This design was run with modified .lib files in place of the original ASAP7 PDK's. Gate delays, capacitances and power were changed (see the excerpt below), so these are not the results of the original ASAP7. The PDK's .lef, .gds and wire RC files are unchanged.

File: src/rtl/instr_pkg.sv
// Shared ISA constants for the instruction encoder: opcodes, function codes,
// field bit positions and the encoder FSM state type.
package instr_pkg;

  localparam logic [2:0] OP_RTYPE = 3'd0;
  localparam logic [2:0] OP_ITYPE = 3'd1;
  localparam logic [2:0] OP_MTYPE = 3'd2;
  localparam logic [2:0] OP_CTYPE = 3'd3;
  localparam logic [2:0] OP_PTYPE = 3'd4;
  localparam logic [2:0] OP_FTYPE = 3'd5;

  // Integer ALU function codes; R-type accepts ADD..ABS, I-type a subset plus SLLI.
  localparam logic [3:0] ALU_ADD  = 4'd0;
  localparam logic [3:0] ALU_SUB  = 4'd1;
  localparam logic [3:0] ALU_MUL  = 4'd2;
  localparam logic [3:0] ALU_DIV  = 4'd3;
  localparam logic [3:0] ALU_SLT  = 4'd4;
  localparam logic [3:0] ALU_SGT  = 4'd5;
  localparam logic [3:0] ALU_SEQ  = 4'd6;
  localparam logic [3:0] ALU_SNEZ = 4'd7;
  localparam logic [3:0] ALU_MIN  = 4'd8;
  localparam logic [3:0] ALU_ABS  = 4'd9;
  localparam logic [3:0] ALU_SLLI = 4'd10;

  localparam logic [3:0] FALU_FADD = 4'd0;
  localparam logic [3:0] FALU_FSUB = 4'd1;
  localparam logic [3:0] FALU_FMUL = 4'd2;
  localparam logic [3:0] FALU_FDIV = 4'd3;
  localparam logic [3:0] FALU_FMIN = 4'd4;
  localparam logic [3:0] FALU_FMAX = 4'd5;

  localparam logic [3:0] MEM_LOAD  = 4'd0;
  localparam logic [3:0] MEM_STORE = 4'd1;

  localparam logic [2:0] C_JUMP = 3'b000;
  localparam logic [2:0] C_BEQ  = 3'b001;
  localparam logic [2:0] C_BNE  = 3'b010;
  localparam logic [2:0] C_CALL = 3'b011;
  localparam logic [2:0] C_RSV0 = 3'b100;
  localparam logic [2:0] C_RSV1 = 3'b101;
  localparam logic [2:0] C_RET  = 3'b110;
  localparam logic [2:0] C_EXIT = 3'b111;

  localparam int unsigned OP_LSB     = 29;
  localparam int unsigned PRED_BIT   = 28;
  localparam int unsigned RD_LSB     = 23;
  localparam int unsigned RS1_LSB    = 18;
  localparam int unsigned IMM_HI_LSB = 14;
  localparam int unsigned F4_LSB     = 10;
  localparam int unsigned RS2_LSB    = 5;
  localparam int unsigned IMM_LO_LSB = 0;

  typedef enum logic [1:0] {IDLE, ACCEPT, WRITE, DONE} enc_state_t;

endpackage

File: src/rtl/instr_encoder_if.sv
// Loader-side bundle channel, imem write port and session status of the encoder.
interface instr_encoder_if #(
  parameter int unsigned ADDR_WIDTH = 10
) ();
  logic                  start;
  logic                  in_valid;
  logic                  in_ready;
  logic [2:0]            in_op;
  logic                  in_pred;
  logic [4:0]            in_rd;
  logic [4:0]            in_rs1;
  logic [4:0]            in_rs2;
  logic [3:0]            in_funct4;
  logic [13:0]           in_imm;
  logic                  mem_we;
  logic [ADDR_WIDTH-1:0] mem_addr;
  logic [31:0]           mem_wdata;
  logic                  mem_ack;
  logic                  done;
  logic                  err;
  logic [ADDR_WIDTH:0]   count;

  modport master (
    output start, in_valid, in_op, in_pred, in_rd, in_rs1, in_rs2, in_funct4, in_imm, mem_ack,
    input  in_ready, mem_we, mem_addr, mem_wdata, done, err, count
  );

  modport slave (
    input  start, in_valid, in_op, in_pred, in_rd, in_rs1, in_rs2, in_funct4, in_imm, mem_ack,
    output in_ready, mem_we, mem_addr, mem_wdata, done, err, count
  );
endinterface

File: src/rtl/instr_pack.sv
// Combinational field-to-word packer with a legality flag and EXIT detect;
// the exact inverse of the control unit's field split.
module instr_pack
  import instr_pkg::*;
(
  input  logic [2:0]  op,
  input  logic        pred,
  input  logic [4:0]  rd,
  input  logic [4:0]  rs1,
  input  logic [4:0]  rs2,
  input  logic [3:0]  funct4,
  input  logic [13:0] imm,
  output logic [31:0] word,
  output logic        legal,
  output logic        is_exit
);

  always_comb begin
    word = '0;
    word[OP_LSB +: 3]  = op;
    word[PRED_BIT]     = pred;
    word[RD_LSB +: 5]  = rd;
    word[RS1_LSB +: 5] = rs1;
    case (op)
      OP_RTYPE, OP_FTYPE: begin
        word[F4_LSB +: 4]  = funct4;
        word[RS2_LSB +: 5] = rs2;
      end
      OP_CTYPE: begin
        // Bit 13 stays 0: only funct3 is meaningful for control ops.
        word[IMM_HI_LSB +: 4]  = imm[13:10];
        word[IMM_LO_LSB +: 10] = imm[9:0];
        word[F4_LSB +: 3]      = funct4[2:0];
      end
      default: begin
        word[IMM_HI_LSB +: 4]  = imm[13:10];
        word[IMM_LO_LSB +: 10] = imm[9:0];
        word[F4_LSB +: 4]      = funct4;
      end
    endcase
  end

  always_comb begin
    legal = 1'b0;
    case (op)
      OP_RTYPE: legal = (funct4 <= ALU_ABS);
      OP_ITYPE: legal = (funct4 inside {ALU_ADD, ALU_MUL, ALU_DIV, ALU_SLLI});
      OP_MTYPE: legal = (funct4 <= MEM_STORE);
      OP_CTYPE: legal = !(funct4[2:0] inside {C_RSV0, C_RSV1});
      OP_PTYPE: legal = 1'b1;
      OP_FTYPE: legal = (funct4 <= FALU_FMAX);
      default:  legal = 1'b0;
    endcase
  end

  assign is_exit = (op == OP_CTYPE) && (funct4[2:0] == C_EXIT);

endmodule

File: src/rtl/instr_encoder.sv
// Packs decoded field bundles into instruction words and writes them sequentially to imem.
// Optional build macro ENC_LEGAL_CHECK_EN rejects illegal bundles instead of packing them.
module instr_encoder
  import instr_pkg::*;
#(
  parameter int unsigned DATA_WIDTH = 32,
  parameter int unsigned ADDR_WIDTH = 10,
  parameter int unsigned BASE_ADDR  = 0
) (
  input logic            clk,
  input logic            rst,
  instr_encoder_if.slave bus
);

  localparam logic [ADDR_WIDTH-1:0] BaseAddr = ADDR_WIDTH'(BASE_ADDR);
  localparam logic [ADDR_WIDTH:0]   Capacity = {1'b1, {ADDR_WIDTH{1'b0}}};

  enc_state_t              state_q, state_d;
  logic [ADDR_WIDTH-1:0]   addr_q, addr_d;
  logic [DATA_WIDTH-1:0]   wdata_q, wdata_d;
  logic [ADDR_WIDTH:0]     count_q, count_d;
  logic                    exit_q, exit_d;
  logic                    err_q, err_d;

  logic [31:0] packed_word;
  logic        legal;
  logic        legal_ok;
  logic        is_exit;

  instr_pack u_pack (
    .op      (bus.in_op),
    .pred    (bus.in_pred),
    .rd      (bus.in_rd),
    .rs1     (bus.in_rs1),
    .rs2     (bus.in_rs2),
    .funct4  (bus.in_funct4),
    .imm     (bus.in_imm),
    .word    (packed_word),
    .legal   (legal),
    .is_exit (is_exit)
  );

`ifdef ENC_LEGAL_CHECK_EN
  assign legal_ok = legal;
`else
  assign legal_ok = 1'b1;
  logic unused_legal;
  assign unused_legal = legal;
`endif

  always_comb begin
    state_d = state_q;
    addr_d  = addr_q;
    wdata_d = wdata_q;
    count_d = count_q;
    exit_d  = exit_q;
    err_d   = err_q;
    unique case (state_q)
      IDLE, DONE: begin
        if (bus.start) begin
          state_d = ACCEPT;
          addr_d  = BaseAddr;
          count_d = '0;
          exit_d  = 1'b0;
          err_d   = 1'b0;
        end
      end
      ACCEPT: begin
        if (bus.in_valid) begin
          if (count_q == Capacity) begin
            // Memory full: drop the word and end the session.
            err_d   = 1'b1;
            state_d = DONE;
          end else if (!legal_ok) begin
            err_d = 1'b1;
          end else begin
            wdata_d = packed_word;
            exit_d  = is_exit;
            state_d = WRITE;
          end
        end
      end
      WRITE: begin
        if (bus.mem_ack) begin
          addr_d  = addr_q + 1'b1;
          count_d = count_q + 1'b1;
          state_d = exit_q ? DONE : ACCEPT;
        end
      end
      default: state_d = IDLE;
    endcase
  end

  always_ff @(posedge clk or posedge rst) begin
    if (rst) begin
      state_q <= IDLE;
      addr_q  <= BaseAddr;
      wdata_q <= '0;
      count_q <= '0;
      exit_q  <= 1'b0;
      err_q   <= 1'b0;
    end else begin
      state_q <= state_d;
      addr_q  <= addr_d;
      wdata_q <= wdata_d;
      count_q <= count_d;
      exit_q  <= exit_d;
      err_q   <= err_d;
    end
  end

  assign bus.in_ready  = (state_q == ACCEPT);
  assign bus.mem_we    = (state_q == WRITE);
  assign bus.done      = (state_q == DONE);
  assign bus.mem_addr  = addr_q;
  assign bus.mem_wdata = wdata_q;
  assign bus.count     = count_q;
  assign bus.err       = err_q;

endmodule

File: src/flat_wrapper.sv
// flat-port wrapper written by rule: the top's interface ports become plain ports
module instr_encoder_flat import instr_pkg::*;
#(
  parameter int unsigned DATA_WIDTH = 32,
  parameter int unsigned ADDR_WIDTH = 10,
  parameter int unsigned BASE_ADDR  = 0
)
  (clk, rst, bus_start, bus_in_valid, bus_in_op, bus_in_pred, bus_in_rd, bus_in_rs1, bus_in_rs2, bus_in_funct4, bus_in_imm, bus_mem_ack, bus_in_ready, bus_mem_we, bus_mem_addr, bus_mem_wdata, bus_done, bus_err, bus_count);
  instr_encoder_if #(.ADDR_WIDTH(ADDR_WIDTH)) bus_i ();
  input logic clk;
  input logic rst;
  input wire logic [$bits(bus_i.start)-1:0] bus_start;
  input wire logic [$bits(bus_i.in_valid)-1:0] bus_in_valid;
  input wire logic [$bits(bus_i.in_op)-1:0] bus_in_op;
  input wire logic [$bits(bus_i.in_pred)-1:0] bus_in_pred;
  input wire logic [$bits(bus_i.in_rd)-1:0] bus_in_rd;
  input wire logic [$bits(bus_i.in_rs1)-1:0] bus_in_rs1;
  input wire logic [$bits(bus_i.in_rs2)-1:0] bus_in_rs2;
  input wire logic [$bits(bus_i.in_funct4)-1:0] bus_in_funct4;
  input wire logic [$bits(bus_i.in_imm)-1:0] bus_in_imm;
  input wire logic [$bits(bus_i.mem_ack)-1:0] bus_mem_ack;
  output wire logic [$bits(bus_i.in_ready)-1:0] bus_in_ready;
  output wire logic [$bits(bus_i.mem_we)-1:0] bus_mem_we;
  output wire logic [$bits(bus_i.mem_addr)-1:0] bus_mem_addr;
  output wire logic [$bits(bus_i.mem_wdata)-1:0] bus_mem_wdata;
  output wire logic [$bits(bus_i.done)-1:0] bus_done;
  output wire logic [$bits(bus_i.err)-1:0] bus_err;
  output wire logic [$bits(bus_i.count)-1:0] bus_count;
  assign bus_i.start = bus_start;
  assign bus_i.in_valid = bus_in_valid;
  assign bus_i.in_op = bus_in_op;
  assign bus_i.in_pred = bus_in_pred;
  assign bus_i.in_rd = bus_in_rd;
  assign bus_i.in_rs1 = bus_in_rs1;
  assign bus_i.in_rs2 = bus_in_rs2;
  assign bus_i.in_funct4 = bus_in_funct4;
  assign bus_i.in_imm = bus_in_imm;
  assign bus_i.mem_ack = bus_mem_ack;
  assign bus_in_ready = bus_i.in_ready;
  assign bus_mem_we = bus_i.mem_we;
  assign bus_mem_addr = bus_i.mem_addr;
  assign bus_mem_wdata = bus_i.mem_wdata;
  assign bus_done = bus_i.done;
  assign bus_err = bus_i.err;
  assign bus_count = bus_i.count;
  instr_encoder #(.DATA_WIDTH(DATA_WIDTH), .ADDR_WIDTH(ADDR_WIDTH), .BASE_ADDR(BASE_ADDR)) u_core (.clk(clk), .rst(rst), .bus(bus_i));
endmodule
File: config.mk
export PLATFORM = asap7
export DESIGN_NAME = instr_encoder_flat
export DESIGN_NICKNAME = d
export VERILOG_FILES = /design/src/rtl/instr_pkg.sv /design/src/rtl/instr_encoder_if.sv /design/src/rtl/instr_pack.sv /design/src/rtl/instr_encoder.sv /design/src/flat_wrapper.sv
export SDC_FILE = /design/constraint.sdc
export NUM_CORES = 1
export LEC_CHECK = 0
export ABC_AREA = 1
export BC_NLDM_LIB_FILES = /design/modified/asap7sc7p5t_AO_RVT_FF_nldm_211120.lib /design/modified/asap7sc7p5t_INVBUF_RVT_FF_nldm_220122.lib /design/modified/asap7sc7p5t_OA_RVT_FF_nldm_211120.lib /design/modified/asap7sc7p5t_SIMPLE_RVT_FF_nldm_211120.lib /design/modified/asap7sc7p5t_SEQ_RVT_FF_nldm_220123.lib
export BUFFER_PORTS_ARGS = -buffer_cell BUFx3_ASAP7_75t_R
export CAP_MARGIN = 10
export CORE_UTILIZATION = 30
export CORNER = BC
export DETAILED_ROUTE_END_ITERATION = 12
export HOLD_SLACK_MARGIN = 3.0
export SKIP_CTS_REPAIR_TIMING = 1
export SLEW_MARGIN = 0
export SYNTH_ARGS = -nofsm -noshare
export SYNTH_HDL_FRONTEND = slang
export SYNTH_HIERARCHICAL = 1
export SYNTH_MINIMUM_KEEP_SIZE = 0
export SYNTH_SLANG_ARGS = --single-unit
File: constraint.sdc
# times in ps, capacitances in fF
create_clock -name clk -period 120 [get_ports clk]
set_clock_uncertainty 5 [all_clocks]
set_input_delay 0 -clock clk [delete_from_list [all_inputs] [get_ports clk]]
set_output_delay 0 -clock clk [all_outputs]
set_load 1 [all_outputs]
File: asap7_excerpts/config.mk
# Some lines of asap7/config.mk
# The design's config.mk overrides what is set with ?=.
export DONT_USE_CELLS          = *x1p*_ASAP7* *xp*_ASAP7*
export DONT_USE_CELLS          += SDF* ICG*
export IO_PLACER_H             ?= M4
export IO_PLACER_V             ?= M5
export PLACE_DENSITY ?= 0.60
export MIN_ROUTING_LAYER       ?= M2
export MIN_CLK_ROUTING_LAYER   ?= M4
export MAX_ROUTING_LAYER       ?= M7
File: asap7_excerpts/tech.lef
# Some lines of asap7/lef/asap7_tech_1x_201209.lef
LAYER M1
  TYPE ROUTING ;
  DIRECTION VERTICAL ;
  PITCH 0.036 ;
  WIDTH 0.018 ;
END M1
LAYER M2
  TYPE ROUTING ;
  DIRECTION HORIZONTAL ;
  WIDTH 0.018 ;
  PITCH 0.045 0.036 ;
END M2
LAYER M3
  TYPE ROUTING ;
  DIRECTION VERTICAL ;
  PITCH 0.036 ;
  WIDTH 0.018 ;
END M3
LAYER M4
  TYPE ROUTING ;
  DIRECTION HORIZONTAL ;
  PITCH 0.048 ;
  WIDTH 0.024 ;
END M4
LAYER M5
  TYPE ROUTING ;
  DIRECTION VERTICAL ;
  PITCH 0.048 ;
  WIDTH 0.024 ;
END M5
LAYER M6
  TYPE ROUTING ;
  DIRECTION HORIZONTAL ;
  PITCH 0.064 ;
  WIDTH 0.032 ;
END M6
LAYER M7
  TYPE ROUTING ;
  DIRECTION VERTICAL ;
  PITCH 0.064 ;
  WIDTH 0.032 ;
  TYPE ROUTING ;
  DIRECTION VERTICAL ;
END M7
# Some lines of asap7/lef/asap7sc7p5t_28_R_1x_220121a.lef
SITE asap7sc7p5t
  CLASS CORE ;
  SIZE 0.054 BY 0.270 ;
END asap7sc7p5t
File: asap7_excerpts/setRC.tcl
# Some lines of asap7/setRC.tcl
# kohm/um and fF/um, for estimates until the routed wires are extracted.
set_layer_rc -layer M2 -resistance 4.62311E-02 -capacitance 1.84542E-01
set_layer_rc -layer M3 -resistance 3.63251E-02 -capacitance 1.53955E-01
set_layer_rc -layer M4 -resistance 2.03083E-02 -capacitance 1.89434E-01
set_layer_rc -layer M5 -resistance 1.93005E-02 -capacitance 1.71593E-01
set_layer_rc -layer M6 -resistance 1.18619E-02 -capacitance 1.76146E-01
set_layer_rc -layer M7 -resistance 1.25311E-02 -capacitance 1.47030E-01
set_wire_rc -signal -resistance 3.23151E-02 -capacitance 1.73323E-01
set_wire_rc -clock -resistance 5.13971E-02 -capacitance 1.44549E-01
File: asap7_excerpts/modified/cells.lib
/* modified .lib (not the original values) */
/* An excerpt, not the whole library; the values are the modified ones that the flow read. Cells:
   for some kinds of gate, the type with the most total area after synthesis of run 1. Some cells of
   the worst setup path after layout of run 1 are included. Some of that path's arcs have their
   delay table, with only the index points near the path's slews and loads. The other tables are
   samples, cut to their first index points. All files have the units and conditions of the first.
   Other cells, attributes and tables are omitted. */
/* /design/modified/asap7sc7p5t_AO_RVT_FF_nldm_211120.lib (modified) */
library (asap7sc7p5t_AO_RVT_FF_nldm_211120) {
  delay_model : table_lookup;
  capacitive_load_unit (1,ff);
  leakage_power_unit : "1pW";
  time_unit : "1ps";
  voltage_unit : "1V";
  input_threshold_pct_fall : 50;
  input_threshold_pct_rise : 50;
  nom_voltage : 0.77;
  output_threshold_pct_fall : 50;
  output_threshold_pct_rise : 50;
  slew_lower_threshold_pct_fall : 10;
  slew_lower_threshold_pct_rise : 10;
  slew_upper_threshold_pct_fall : 90;
  slew_upper_threshold_pct_rise : 90;
  lu_table_template (delay_template_7x7_x1) {
    variable_1 : input_net_transition;
    variable_2 : total_output_net_capacitance;
  }
  power_lut_template (power_template_7x7_x1) {
    variable_1 : input_transition_time;
    variable_2 : total_output_net_capacitance;
  }
  cell (AO31x2_ASAP7_75t_R) {
    area : 0.23328;
    leakage_power () {
      value : 140.316;
    }
    pin (Y) {
      direction : output;
      function : "(A1 * A2 * A3) + (B)";
      timing () {
        related_pin : "A1";
        timing_sense : positive_unate;
        timing_type : combinational;
        cell_rise (delay_template_7x7_x1) {
          index_1 ("5, 10");
          index_2 ("1.44, 2.88");
          values ( \
            "7.83589, 9.13782", \
            "8.54831, 9.8505" \
          );
        }
      }
      internal_power () {
        related_pin : "B";
        when : "(!A1 * !A2 * !A3)";
        rise_power (power_template_7x7_x1) {
          index_1 ("5, 10");
          index_2 ("1.44, 2.88");
          values ( \
            "0.277159, 0.294065", \
            "0.258559, 0.272736" \
          );
        }
      }
    }
    pin (A1) {
      direction : input;
      capacitance : 1.32317;
    }
    pin (A2) {
      direction : input;
      capacitance : 1.23871;
    }
    pin (A3) {
      direction : input;
      capacitance : 1.22793;
    }
    pin (B) {
      direction : input;
      capacitance : 1.06569;
    }
  }
}
/* /design/modified/asap7sc7p5t_INVBUF_RVT_FF_nldm_220122.lib (modified) */
library (asap7sc7p5t_INVBUF_RVT_FF_nldm_211120) {
  lu_table_template (delay_template_7x7_x1) {
    variable_1 : input_net_transition;
    variable_2 : total_output_net_capacitance;
  }
  cell (BUFx12f_ASAP7_75t_R) {
    area : 0.26244;
    pin (Y) {
      direction : output;
      function : "A";
      timing () {
        related_pin : "A";
        timing_sense : positive_unate;
        timing_type : combinational;
        cell_fall (delay_template_7x7_x1) {
          index_1 ("5, 10, 20, 40");
          index_2 ("11.52, 23.04, 46.08");
          values ( \
            "9.79923, 11.8394, 15.4895", \
            "10.9221, 12.9778, 16.6039", \
            "13.0385, 15.1063, 18.7424", \
            "16.1534, 18.2897, 21.9891" \
          );
        }
      }
    }
    pin (A) {
      direction : input;
      capacitance : 2.54971;
    }
  }
  cell (BUFx2_ASAP7_75t_R) {
    area : 0.0729;
    leakage_power () {
      value : 61.7548;
    }
    pin (Y) {
      direction : output;
      function : "A";
    }
    pin (A) {
      direction : input;
      capacitance : 0.565501;
    }
  }
  cell (BUFx6f_ASAP7_75t_R) {
    area : 0.1458;
    pin (Y) {
      direction : output;
      function : "A";
      timing () {
        related_pin : "A";
        timing_sense : positive_unate;
        timing_type : combinational;
        cell_fall (delay_template_7x7_x1) {
          index_1 ("20, 40");
          index_2 ("2.88, 5.76");
          values ( \
            "11.5084, 12.6593", \
            "14.5983, 15.813" \
          );
        }
      }
    }
    pin (A) {
      direction : input;
      capacitance : 1.3065;
    }
  }
  cell (INVx1_ASAP7_75t_R) {
    area : 0.04374;
    leakage_power () {
      value : 21.5267;
    }
    pin (Y) {
      direction : output;
      function : "!A";
    }
    pin (A) {
      direction : input;
      capacitance : 0.786273;
    }
  }
  cell (INVx3_ASAP7_75t_R) {
    area : 0.0729;
    pin (Y) {
      direction : output;
      function : "!A";
      timing () {
        related_pin : "A";
        timing_sense : negative_unate;
        timing_type : combinational;
        cell_rise (delay_template_7x7_x1) {
          index_1 ("10, 20, 40");
          index_2 ("2.88, 5.76");
          values ( \
            "5.72269, 7.86315", \
            "7.48187, 10.2897", \
            "10.0022, 13.7805" \
          );
        }
      }
    }
    pin (A) {
      direction : input;
      capacitance : 2.25337;
    }
  }
}
/* /design/modified/asap7sc7p5t_OA_RVT_FF_nldm_211120.lib (modified) */
library (asap7sc7p5t_OA_RVT_FF_nldm_211120) {
  lu_table_template (delay_template_7x7_x1) {
    variable_1 : input_net_transition;
    variable_2 : total_output_net_capacitance;
  }
  cell (OAI21x1_ASAP7_75t_R) {
    area : 0.11664;
    leakage_power () {
      value : 69.5967;
    }
    pin (Y) {
      direction : output;
      function : "(!A1 * !A2) + (!B)";
      timing () {
        related_pin : "A1";
        timing_sense : negative_unate;
        timing_type : combinational;
        cell_rise (delay_template_7x7_x1) {
          index_1 ("5, 10");
          index_2 ("0.72, 1.44, 2.88");
          values ( \
            "6.70921, 8.39524, 11.6574", \
            "8.03398, 9.69355, 12.9657" \
          );
        }
      }
    }
    pin (A1) {
      direction : input;
      capacitance : 1.07811;
    }
    pin (A2) {
      direction : input;
      capacitance : 0.93866;
    }
    pin (B) {
      direction : input;
      capacitance : 1.19963;
    }
  }
}
/* /design/modified/asap7sc7p5t_SIMPLE_RVT_FF_nldm_211120.lib (modified) */
library (asap7sc7p5t_SIMPLE_RVT_FF_nldm_250407) {
  lu_table_template (delay_template_7x7) {
    variable_1 : input_net_transition;
    variable_2 : total_output_net_capacitance;
  }
  power_lut_template (power_template_7x7) {
    variable_1 : input_transition_time;
    variable_2 : total_output_net_capacitance;
  }
  cell (AND3x2_ASAP7_75t_R) {
    area : 0.10206;
    cell_leakage_power : 57.075;
    leakage_power () {
      value : 57.075;
    }
    pin (Y) {
      direction : output;
      function : "(A * B * C)";
      timing () {
        related_pin : "A";
        timing_sense : positive_unate;
        timing_type : combinational;
        cell_rise (delay_template_7x7) {
          index_1 ("5, 10, 20");
          index_2 ("1.44, 2.88, 5.76");
          values ( \
            "12.0724, 13.8585, 16.8246", \
            "12.8612, 14.6474, 17.6099", \
            "14.5574, 16.3334, 19.2906" \
          );
        }
      }
    }
    pin (A) {
      direction : input;
      capacitance : 0.67375;
    }
    pin (B) {
      direction : input;
      capacitance : 0.630705;
    }
    pin (C) {
      direction : input;
      capacitance : 0.664884;
    }
  }
  cell (NAND2x1_ASAP7_75t_R) {
    area : 0.08748;
    cell_leakage_power : 51.116;
    leakage_power () {
      value : 51.116;
    }
    pin (Y) {
      direction : output;
      function : "(!A) + (!B)";
      timing () {
        related_pin : "A";
        timing_sense : negative_unate;
        timing_type : combinational;
        cell_rise (delay_template_7x7) {
          index_1 ("5, 10");
          index_2 ("0.72, 1.44, 2.88");
          values ( \
            "4.18767, 5.26889, 7.37062", \
            "5.07275, 6.16043, 8.27647" \
          );
        }
      }
      internal_power () {
        related_pin : "B";
        rise_power (power_template_7x7) {
          index_1 ("5, 10");
          index_2 ("0.72, 1.44, 2.88");
          values ( \
            "0.292661, 0.319973, 0.344963", \
            "0.266924, 0.29062, 0.318182" \
          );
        }
      }
    }
    pin (A) {
      direction : input;
      capacitance : 1.02503;
    }
    pin (B) {
      direction : input;
      capacitance : 1.02652;
    }
  }
  cell (NOR2x1_ASAP7_75t_R) {
    area : 0.08748;
    cell_leakage_power : 40.8269;
    leakage_power () {
      value : 40.8269;
    }
    pin (Y) {
      direction : output;
      function : "(!A * !B)";
    }
    pin (A) {
      direction : input;
      capacitance : 0.871552;
    }
    pin (B) {
      direction : input;
      capacitance : 0.883352;
    }
  }
  cell (NOR2x2_ASAP7_75t_R) {
    area : 0.1458;
    pin (Y) {
      direction : output;
      function : "(!A * !B)";
      timing () {
        related_pin : "B";
        timing_sense : negative_unate;
        timing_type : combinational;
        cell_fall (delay_template_7x7) {
          index_1 ("10, 20");
          index_2 ("2.88, 5.76");
          values ( \
            "5.60391, 7.7542", \
            "7.04733, 9.60555" \
          );
        }
      }
    }
    pin (A) {
      direction : input;
      capacitance : 1.68665;
    }
    pin (B) {
      direction : input;
      capacitance : 1.78126;
    }
  }
  cell (OR2x2_ASAP7_75t_R) {
    area : 0.08748;
    cell_leakage_power : 102.527;
    leakage_power () {
      value : 102.527;
    }
    pin (Y) {
      direction : output;
      function : "(A) + (B)";
      timing () {
        related_pin : "A";
        timing_sense : positive_unate;
        timing_type : combinational;
        cell_rise (delay_template_7x7) {
          index_1 ("5, 10, 20");
          index_2 ("1.44, 2.88, 5.76");
          values ( \
            "9.71292, 11.3145, 14.1379", \
            "10.7742, 12.3716, 15.2003", \
            "12.7744, 14.3718, 17.193" \
          );
        }
      }
    }
    pin (A) {
      direction : input;
      capacitance : 0.62579;
    }
    pin (B) {
      direction : input;
      capacitance : 0.623526;
    }
  }
  cell (TIEHIx1_ASAP7_75t_R) {
    area : 0.04374;
    cell_leakage_power : 0.916737;
    leakage_power () {
      value : 0.916737;
    }
    pin (H) {
      direction : output;
      function : "1";
    }
  }
}
/* /design/modified/asap7sc7p5t_SEQ_RVT_FF_nldm_220123.lib (modified) */
library (asap7sc7p5t_SEQ_RVT_FF_nldm_220123) {
  lu_table_template (delay_template_7x7) {
    variable_1 : input_net_transition;
    variable_2 : total_output_net_capacitance;
  }
  power_lut_template (passive_power_template_7x1) {
    variable_1 : input_transition_time;
  }
  cell (DFFASRHQNx1_ASAP7_75t_R) {
    area : 0.37908;
    leakage_power () {
      value : 184.951;
    }
    pin (QN) {
      direction : output;
      function : "IQN";
      timing () {
        related_pin : "CLK";
        timing_sense : non_unate;
        timing_type : rising_edge;
        cell_fall (delay_template_7x7) {
          index_1 ("5, 10");
          index_2 ("5.76, 11.52");
          values ( \
            "35.5256, 45.3132", \
            "36.4927, 46.2799" \
          );
        }
      }
    }
    pin (CLK) {
      direction : input;
      capacitance : 0.483026;
      internal_power () {
        when : "(!D * !RESETN * !SETN * !QN)";
        rise_power (passive_power_template_7x1) {
          index_1 ("5, 10, 20");
          values ( \
            "0.297705, 0.293397, 0.289225" \
          );
        }
      }
    }
    pin (D) {
      direction : input;
      capacitance : 0.598492;
    }
    pin (RESETN) {
      direction : input;
      capacitance : 0.770793;
    }
    pin (SETN) {
      direction : input;
      capacitance : 1.11788;
    }
    ff (IQN,IQNN) {
      clear : "!SETN";
      clocked_on : "CLK";
      next_state : "!D";
      preset : "!RESETN";
    }
  }
}
# results with the modified .lib
Word level (Yosys, flattened, before mapping) --
Cells that the tools add are included.
Word-level totals: memory bits (writable) 0, ROM bits 0, register bits after elaboration 57, output and inout bits 57, bits in latches 0, memories kept 0
Operators by class: divide/modulo/power cells 0, multiplexer cells 23, eq/ne operators 12, $add $sub $neg 2, shift-type cells 0, multiply operators 0, reductions and logical operators 12, bitwise gates (word level) 1, $lt $le $gt $ge 0
Operator list (count):
- $mux 11 | 2
- $pmux 11 s2 | 1
- $mux 10 | 2
- $pmux 10 s2 | 1
- $add 11x1->11 const B | 1
- $eq 11x11->1 const B | 1
- $add 10x1->10 const B | 1
- $mux 5 | 2
- $reduce_and 3->1 | 3
- $mux 2 | 4
- $ne 2x2->1 const B | 4
- $reduce_and 4->1 | 2
- $mux 1 | 7
- $eq 3x3->1 const B | 2
- $pmux 2 s3 | 1
- $eq 2x2->1 const B | 2
- $mux 4 | 1
- $pmux 1 s2 | 2
- $reduce_bool 2->1 | 2
- $reduce_or 2->1 | 2
- $eq 3x2->1 const B | 1
- $logic_not 3->1 | 1
- $eq 2x1->1 const B | 1
- $logic_not 2->1 | 1
- 3 further kinds | 3

Logic depth before layout (Yosys ltp) --
Gate-level depths: netlist of run 1.
depth after elaboration 5, depth in mapped cells 9, mapped depth without buffers 8

Cells and area by module --
The synthesis of run 1 kept the hierarchy.
Modules (own cells, without submodules):
- instr_encoder | cells each 378, area an instance 54.223 um^2, times used 1
- instr_pack | cells each 79, area an instance 7.625 um^2, times used 1

Worst setup path after synthesis of run 1 --
Ideal clock, no wire load.
path type register -> register, start point reg u_core.state_q[0], end point reg u_core.count_q[0] (netlist: u_core/bus.count[0]), required time 106.0 ps, arrival 99.9 ps, period minus slack after synthesis 113.9 ps, cell stages (with the launch flop) 7, setup time 9.0 ps, slack 6.1 ps, path through DFFASRHQNx1 -> INVx4 -> NOR2x2 -> AOI211x1 -> BUFx6f -> NAND2x1 -> AND2x4
On the way: word-level cells in the longest chain between the ends 4
Ends and longest elaborated chain:
- start: declaration | RTL line instr_encoder.sv:18 | enc_state_t state_q, state_d;
- start signal: assignment | RTL line instr_encoder.sv:103 | state_q <= state_d;
- $eq 2x2->1 or $logic_not 2->1 (tied branches) | RTL line instr_encoder.sv:58 | unique case (state_q)
- $reduce_or 2->1 | RTL line instr_encoder.sv:58
- $ne 2x2->1 (no line) or $reduce_bool 2->1 (tied branches)
- $reduce_and 3->1 (no line)
- end signal: assignment | RTL line instr_encoder.sv:106 | count_q <= count_d;
- end: declaration | RTL line instr_encoder.sv:21 | logic [ADDR_WIDTH:0] count_q, count_d;
Parallel ways exist; a longest one is shown, timed or not. A chain may end at the register's enable or synchronous reset.

Worst setup path in the final report of run 1 --
start point reg u_core.state_q[1], end point out bus_in_ready
On the way: word-level cells in the longest chain between the ends 1
Ends and longest elaborated chain:
- $eq 2x1->1 | RTL line instr_encoder.sv:112 | assign bus.in_ready = (state_q == ACCEPT);
- end: declaration | RTL line flat_wrapper.sv:22 | output wire logic [$bits(bus_i.in_ready)-1:0] bus_in_ready;
Every way passes these cells.

Use of the excerpt's cells after synthesis of run 1 --
Cells by type:
- DFFASRHQNx1 | count 57, total area 21.608 um^2
- NAND2x1 | count 106, total area 9.273 um^2
- AO31x2 | count 33, total area 7.698 um^2
- NOR2x1 | count 41, total area 3.587 um^2
- INVx1 | count 76, total area 3.324 um^2
- BUFx2 | count 23, total area 1.677 um^2
- AND3x2 | count 9, total area 0.919 um^2
- NOR2x2 | count 6, total area 0.875 um^2
- BUFx6f | count 5, total area 0.729 um^2
- BUFx12f | count 1, total area 0.262 um^2
- OAI21x1 | count 2, total area 0.233 um^2
- OR2x2 | count 1, total area 0.087 um^2
- INVx3 | count 1, total area 0.073 um^2
- TIEHIx1 | count 1, total area 0.044 um^2
- other types (17) | count 95, total area 11.460 um^2
- all cells | count 457, total area 61.848 um^2

Slew, load and delay along the final worst setup path of run 1 --
With extracted wires. A load is pins plus wire; the timer also models wire resistance, so a delay can differ from the table's value at that load.
Start of the path: path type register -> output, launch clock arrival 30.6 ps
Arcs:
- DFFASRHQNx1 | timing arc CLK->QN, edge in and out rise->fall, wire delay to the input 0.0 ps, slew at the input 9.6 ps, load 5.84 fF, arc delay 36.4 ps
- INVx3 | timing arc A->Y, edge in and out fall->rise, wire delay to the input 0.4 ps, slew at the input 26.5 ps, load 4.84 fF, arc delay 10.2 ps
- NOR2x2 | timing arc B->Y, edge in and out rise->fall, wire delay to the input 0.6 ps, slew at the input 13.7 ps, load 4.77 fF, arc delay 7.5 ps
- BUFx12f | timing arc A->Y, edge in and out fall->fall, wire delay to the input 0.3 ps, slew at the input 10.2 ps, load 21.23 fF, arc delay 10.0 ps
- BUFx6f | timing arc A->Y, edge in and out fall->fall, wire delay to the input 6.4 ps, slew at the input 22.6 ps, load 1.57 fF, arc delay 11.3 ps
End of the path: arrival 114.0 ps, required time 115.0 ps, slack 1.0 ps

# results with the modified .lib
==> metrics.cfg, run 1 <==
[layout]
stdcell_area_um2 = 85.91
drive_gt1_share_pct = 47.98
area_growth_pct = 44.69
fin_nets = 779
num_antenna_cells = 0

[status]
violations = negative hold slack
outcome = complete, but fails checks

[clocking]
cts_tree = built
clock_latency_ps = 31
clk_pin_slew_ps = 11
root_buffer = BUFx4
cts.sinks = 57
clockBufferDepth = 2
numCtsBuffers = 9
htreeDepth = 3

[drt]
num_vias = 4760
postRouteAntennaNets = 0
drc = 0
avgViaCountPerCell = 5.640
drt_iter0_drc = 74
routedWlPerCell_um = 1.699
wl_mm = 1.434
drt_pass1_iterations = 4

[min_path]
whs_path_depth = 5
hold_start = bus_in_funct4[1]
min_to = u_core/bus.mem_wdata[11]$_DFFE_PP0P_
hold_path_class = primary input to register

[timing]
tightest_slew_ps = 80.29
slew_headroom_pct = 74.91
rsz0062_at_grt = true
holdWs_ps = -13.10
period_minus_slack_ps = 119.0
fmax_ghz = 8.406
setup_viol = 0
slew_viol_final = 0
finalHoldViolCount = 9
fin_setup_tns_ps = 0
post-route-period-util_pct = 99.13

[yosys]
synth_cells = 434
avgSynthCellArea_um2 = 0.1368
ys_warn_count = 34
syn_area_um2 = 59.37

[worst_setup_path]
worst_ep_arrival_time_ps = 114
required_ps = 115
cp-end-kind = output port
cp_max_fo = 16
crit_buf_inv = 3
crit_path_start_kind = register
r2r_setup_slack_ps = 2
slowest_delay_ps = 36
crit_family = flip-flops
rr_endpoint = u_core/bus.count[3]$_DFFE_PP0P_
r2r_start = u_core/state_q[1]$_DFFE_PP0P_
reg2regPathDepth = 7
path_class = register to output port
slowest_stage = DFFASRHQNx1
crit_chain = INVx3 -> NOR2x2 -> BUFx12f -> BUFx6f

[global_routing]
grt_max_degree = 27
grt_pass1_wl_mm = 2.033
grt_pass1_vias = 4044
grt-ovfl-total = 0
grtUsageTotal_pct = 6.162

[floorplanning]
die-height_um = 16.07
die_w_um = 16.07
rows = 51
die_area_um2 = 258.1
core_um2 = 193.3
initial_core_util_pct = 30.71
ios = 99

[placed_design]
hpwl_um = 973.3
globalplace.congestion = 0.5635
io_buffer_count = 98
placed_area_um2 = 72.51

[power]
ir_drop_mv = 14.24
leakage_nw = 35.28
p_per_area_nw_per_um2 = 48470

[flow_run]
maxCapViolations = 0

==> area by class of cell <==
cell class,count,area [um^2]
clock buffers,14,1.589
clock inverters,2,0.1312
fillers,914,107.4
inverters,78,3.543
multi-input cells,259,30.60
flip-flops and latches,57,21.61
well taps,102,2.974
tie cells,57,2.493
repair buffers,275,22.96
==> registers in the layout (all words and copies together), names as in the netlist <==
signal                flops
u_core/bus.count         11
u_core/bus.mem_addr      10
u_core/bus.mem_wdata     32
u_core/state_q            2
u_core/bus.err            1
u_core/exit_q             1
==> through the flow <==
stage	std cells	utilization (%)	total power [mW]	setup WS (ps)
after floorplan	490	-	2.762	6.090
after global placement	676	37.50	3.305	7.686
after detailed placement	676	37.50	3.321	6.340
after CTS	692	38.39	3.909	-11.47
after global routing	844	44.43	4.322	-2.062
final	844	44.43	4.164	1.039
==> metal layers <==
metal | global-route usage [%] | part of all wire, % | wire length [um]
M7 | 0 | 0 | 0
M6 | 0 | 0 | 0
M2 | 13.95 | 39 | 566
M3 | 11.61 | 49 | 702
M4 | 2.410 | 7.5 | 107
M5 | 2.313 | 4.0 | 58
==> cells in the final DEF (no fill, tap or decap), drive strengths merged <==
| cell type | count |
|---|---|
| DFFASRHQN | 57 |
| NOR3 | 12 |
| BUF | 289 |
| AO31 | 33 |
| AO21 | 21 |
| AND4 | 1 |
| NAND2 | 104 |
| AOI21 | 20 |
| AND2 | 7 |
| INV | 80 |
| TIEHI | 57 |
| NAND3 | 5 |
| AND3 | 10 |
| AOI211 | 3 |
| OAI21 | 2 |
| NOR2 | 40 |
| OR2 | 1 |
==> worst reg2reg max path, delay by kind of cell, from the launching register on <==
kind / cells / stage delay, ps
simple gates: 2 / 16
buf+inv: 3 / 35
compound gates: 2 / 17
flops: 1 / 36
==> power breakdown <==
group	leakage [nW]	switching (mW)	internal [mW]
combinational	28.3	1.13	1.40
sequential	6.04	0.223	0.847
clock	0.926	0.271	0.299
==> how the worst max path moves through the flow <==
stage	start	endpoint	slack (ps)	cells after the start
4_1_cts	u_core/state_q[0]$_DFFE_PP0P_	bus_in_ready	-11	4
2_1_floorplan	u_core/state_q[0]$_DFFE_PP0P_	u_core/bus.count[0]$_DFFE_PP0P_	6	6
6_report	u_core/state_q[1]$_DFFE_PP0P_	bus_in_ready	1	4
3_3_place_gp	u_core/state_q[0]$_DFFE_PP0P_	u_core/state_q[1]$_DFFE_PP0P_	8	7
3_5_place_dp	u_core/state_q[0]$_DFFE_PP0P_	u_core/state_q[1]$_DFFE_PP0P_	6	7
5_1_grt	u_core/state_q[1]$_DFFE_PP0P_	bus_in_ready	-2	4
Power figures use the tool's default switching activity.
==> inputs of run 2 (changes only) <==
--- a/config.mk
+++ b/config.mk
@@ -12,6 +12,7 @@
 export CORE_UTILIZATION = 30
 export CORNER = BC
 export DETAILED_ROUTE_END_ITERATION = 12
+export GPL_TIMING_DRIVEN = 0
 export HOLD_SLACK_MARGIN = 3.0
 export SKIP_CTS_REPAIR_TIMING = 1
 export SLEW_MARGIN = 0
# results with the modified .lib
==> run 2 against run 1 <==
  * Critical endpoint is now u_core/bus.count[4]$_DFFE_PP0P_
  * Largest power group unchanged
  * Setup slack improved by 0.43 ps
  * The flow still finishes with violations (negative hold slack)
  * Clock power fell by 8.6%
  * Sequential power barely moved
  * Critical path depth rose by 3
==> metrics.cfg, run 2 (synthesis results as in run 1) <==
[status]
outcome = complete, but fails checks
violations = negative hold slack

[drt]
num_vias = 4717  ; -0.90%
avgViaCountPerCell = 5.504  ; -2.4%
drt_iter0_drc = 51  ; -31%
drc = 0  ; unchanged
routedWlPerCell_um = 1.635  ; -3.8%
postRouteAntennaNets = 0  ; unchanged
drt_pass1_iterations = 3  ; -1
wl_mm = 1.401  ; -2.3%

[timing]
slew_headroom_pct = 87.36  ; +12 points
finalHoldViolCount = 6  ; -3
fmax_ghz = 8.437  ; +0.36%
post-route-period-util_pct = 98.78  ; -0.36 points
fin_setup_tns_ps = 0  ; unchanged
tightest_slew_ps = 40.43  ; -39.86 ps
rsz0062_at_grt = true
slew_viol_final = 0  ; unchanged
setup_viol = 0  ; unchanged
period_minus_slack_ps = 118.5  ; -0.4296 ps
holdWs_ps = -14.07  ; -0.9698 ps

[clocking]
numCtsBuffers = 9  ; unchanged
clk_pin_slew_ps = 11  ; about the same
root_buffer = BUFx4
clock_latency_ps = 32  ; about the same
cts_tree = built
clockBufferDepth = 2  ; unchanged
cts.sinks = 57  ; unchanged
htreeDepth = 3  ; unchanged

[layout]
stdcell_area_um2 = 86.93  ; +1.2%
multi_input_area_um2 = 30.71  ; +0.33%
fin_nets = 793  ; +1.8%
n_fill_cell = 956  ; +4.6%
largest_reg_flops = 32  ; unchanged
area_growth_pct = 46.41
regArea_um2 = 21.61  ; unchanged
layout_common_cells = BUFx2 (166), BUFx3 (108), NAND2x1 (102), INVx1 (74)
num_antenna_cells = 0  ; unchanged
layout_commonest_cell = BUFx2
drive_gt1_share_pct = 48.87  ; +0.90 points

[power]
p_per_area_nw_per_um2 = 48200  ; -0.55%
ir_drop_mv = 9.228  ; -35%
total_power_mw = 4.190  ; +0.63%
leakage_nw = 35.17  ; -0.30%

[worst_setup_path]
path_depth = 7  ; +3
slowest_delay_ps = 34  ; -2 ps
cp_max_fo = 10  ; -6
slowest_stage = DFFASRHQNx1
r2r_start = u_core/state_q[1]$_DFFE_PP0P_
reg2regPathDepth = 7  ; unchanged
crit_family = flip-flops
crit_path_start_kind = register
worst_ep_arrival_time_ps = 135  ; +21 ps
cp-end-kind = register
crit_buf_inv = 3  ; unchanged
path_class = register to register
required_ps = 136  ; +21 ps
crit_chain = INVx3 -> BUFx3 -> NAND2x1 -> AND3x2 -> BUFx4f -> AO21x1 -> AOI21x1
startpoint = u_core/state_q[1]$_DFFE_PP0P_

[floorplanning]
core_um2 = 193.3  ; unchanged
die-height_um = 16.07  ; unchanged
rows = 51  ; unchanged
initial_core_util_pct = 30.71  ; unchanged
ios = 99  ; unchanged
die_area_um2 = 258.1  ; unchanged
die_w_um = 16.07  ; unchanged

[flow_run]
maxCapViolations = 0  ; unchanged

[min_path]
hold_start = bus_in_rs2[1]
hold_path_class = primary input to register
whs_path_depth = 6  ; +1

[placed_design]
globalplace.congestion = 0.5435  ; -3.5%
io_buffer_count = 84  ; -14%
hpwl_um = 947  ; -2.7%
placed_area_um2 = 72.73  ; +0.30%

[global_routing]
grt-ovfl-total = 0  ; unchanged
grt_max_degree = 28  ; +3.7%
grtUsageTotal_pct = 5.998  ; -0.16 points
grt_pass1_vias = 3978  ; -1.6%
grt_pass1_wl_mm = 1.979  ; -2.7%

==> run 2: layer usage <==
metal,wire (um),part of all wire (%),global-route usage (%)
M2,555,40,13.18
M3,691,49,11.43
M4,104,7.4,2.877
M5,50,3.6,1.985
M6,0,0,0
M7,0,0,0
==> run 2: worst reg2reg max path: stages (launching register included) <==
cell and delay [ps]:
DFFASRHQNx1 34, INVx3 10, BUFx3 10, NAND2x1 7, AND3x2 12, BUFx4f 15, AO21x1 12, AOI21x1 4
==> run 2: through the flow <==
step | util [%] | hold WS, ps | worst slack (ps) | cells
after global routing | 44.96 | -14.89 | -4.663 | 857
final | 44.96 | -14.07 | 1.469 | 857
after floorplan | - | 0.8052 | 6.090 | 490
after detailed placement | 37.62 | 2.953 | -4.809 | 678
after CTS | 38.41 | -31.26 | -16.65 | 693
after global placement | 37.32 | 2.893 | -5.094 | 676
==> run 2: final cells by class <==
| cell class | count | share of cell area (%) |
|---|---|---|
| plain buffers | 38 | 4.344 |
| clock inverters | 3 | 0.2180 |
| clock buffers | 12 | 1.543 |
| tie cells | 57 | 2.868 |
| flip-flops and latches | 57 | 24.86 |
| well taps | 102 | 3.422 |
| multi-input cells | 260 | 35.32 |
| repair buffers | 250 | 23.35 |
| inverters | 78 | 4.076 |
==> run 2: path summary, 6_finish.rpt <==
path                       slack (ps)                                    to
min                               -14   u_core/bus.mem_wdata[6]$_DFFE_PP0P_
min reg2reg                        18            u_core/bus.err$_DFFE_PP0P_
max in group asynchronous          65       u_core/bus.count[0]$_DFFE_PP0P_
max reg2reg                         1       u_core/bus.count[4]$_DFFE_PP0P_
max                                 1       u_core/bus.count[4]$_DFFE_PP0P_
min in group asynchronous          10  u_core/bus.mem_wdata[22]$_DFFE_PP0P_
==> run 2: where the power goes <==
part           switching [mW]  internal, mW
registers               0.212         0.847
logic                    1.15          1.46
clock network           0.262         0.259
total                    1.62          2.57
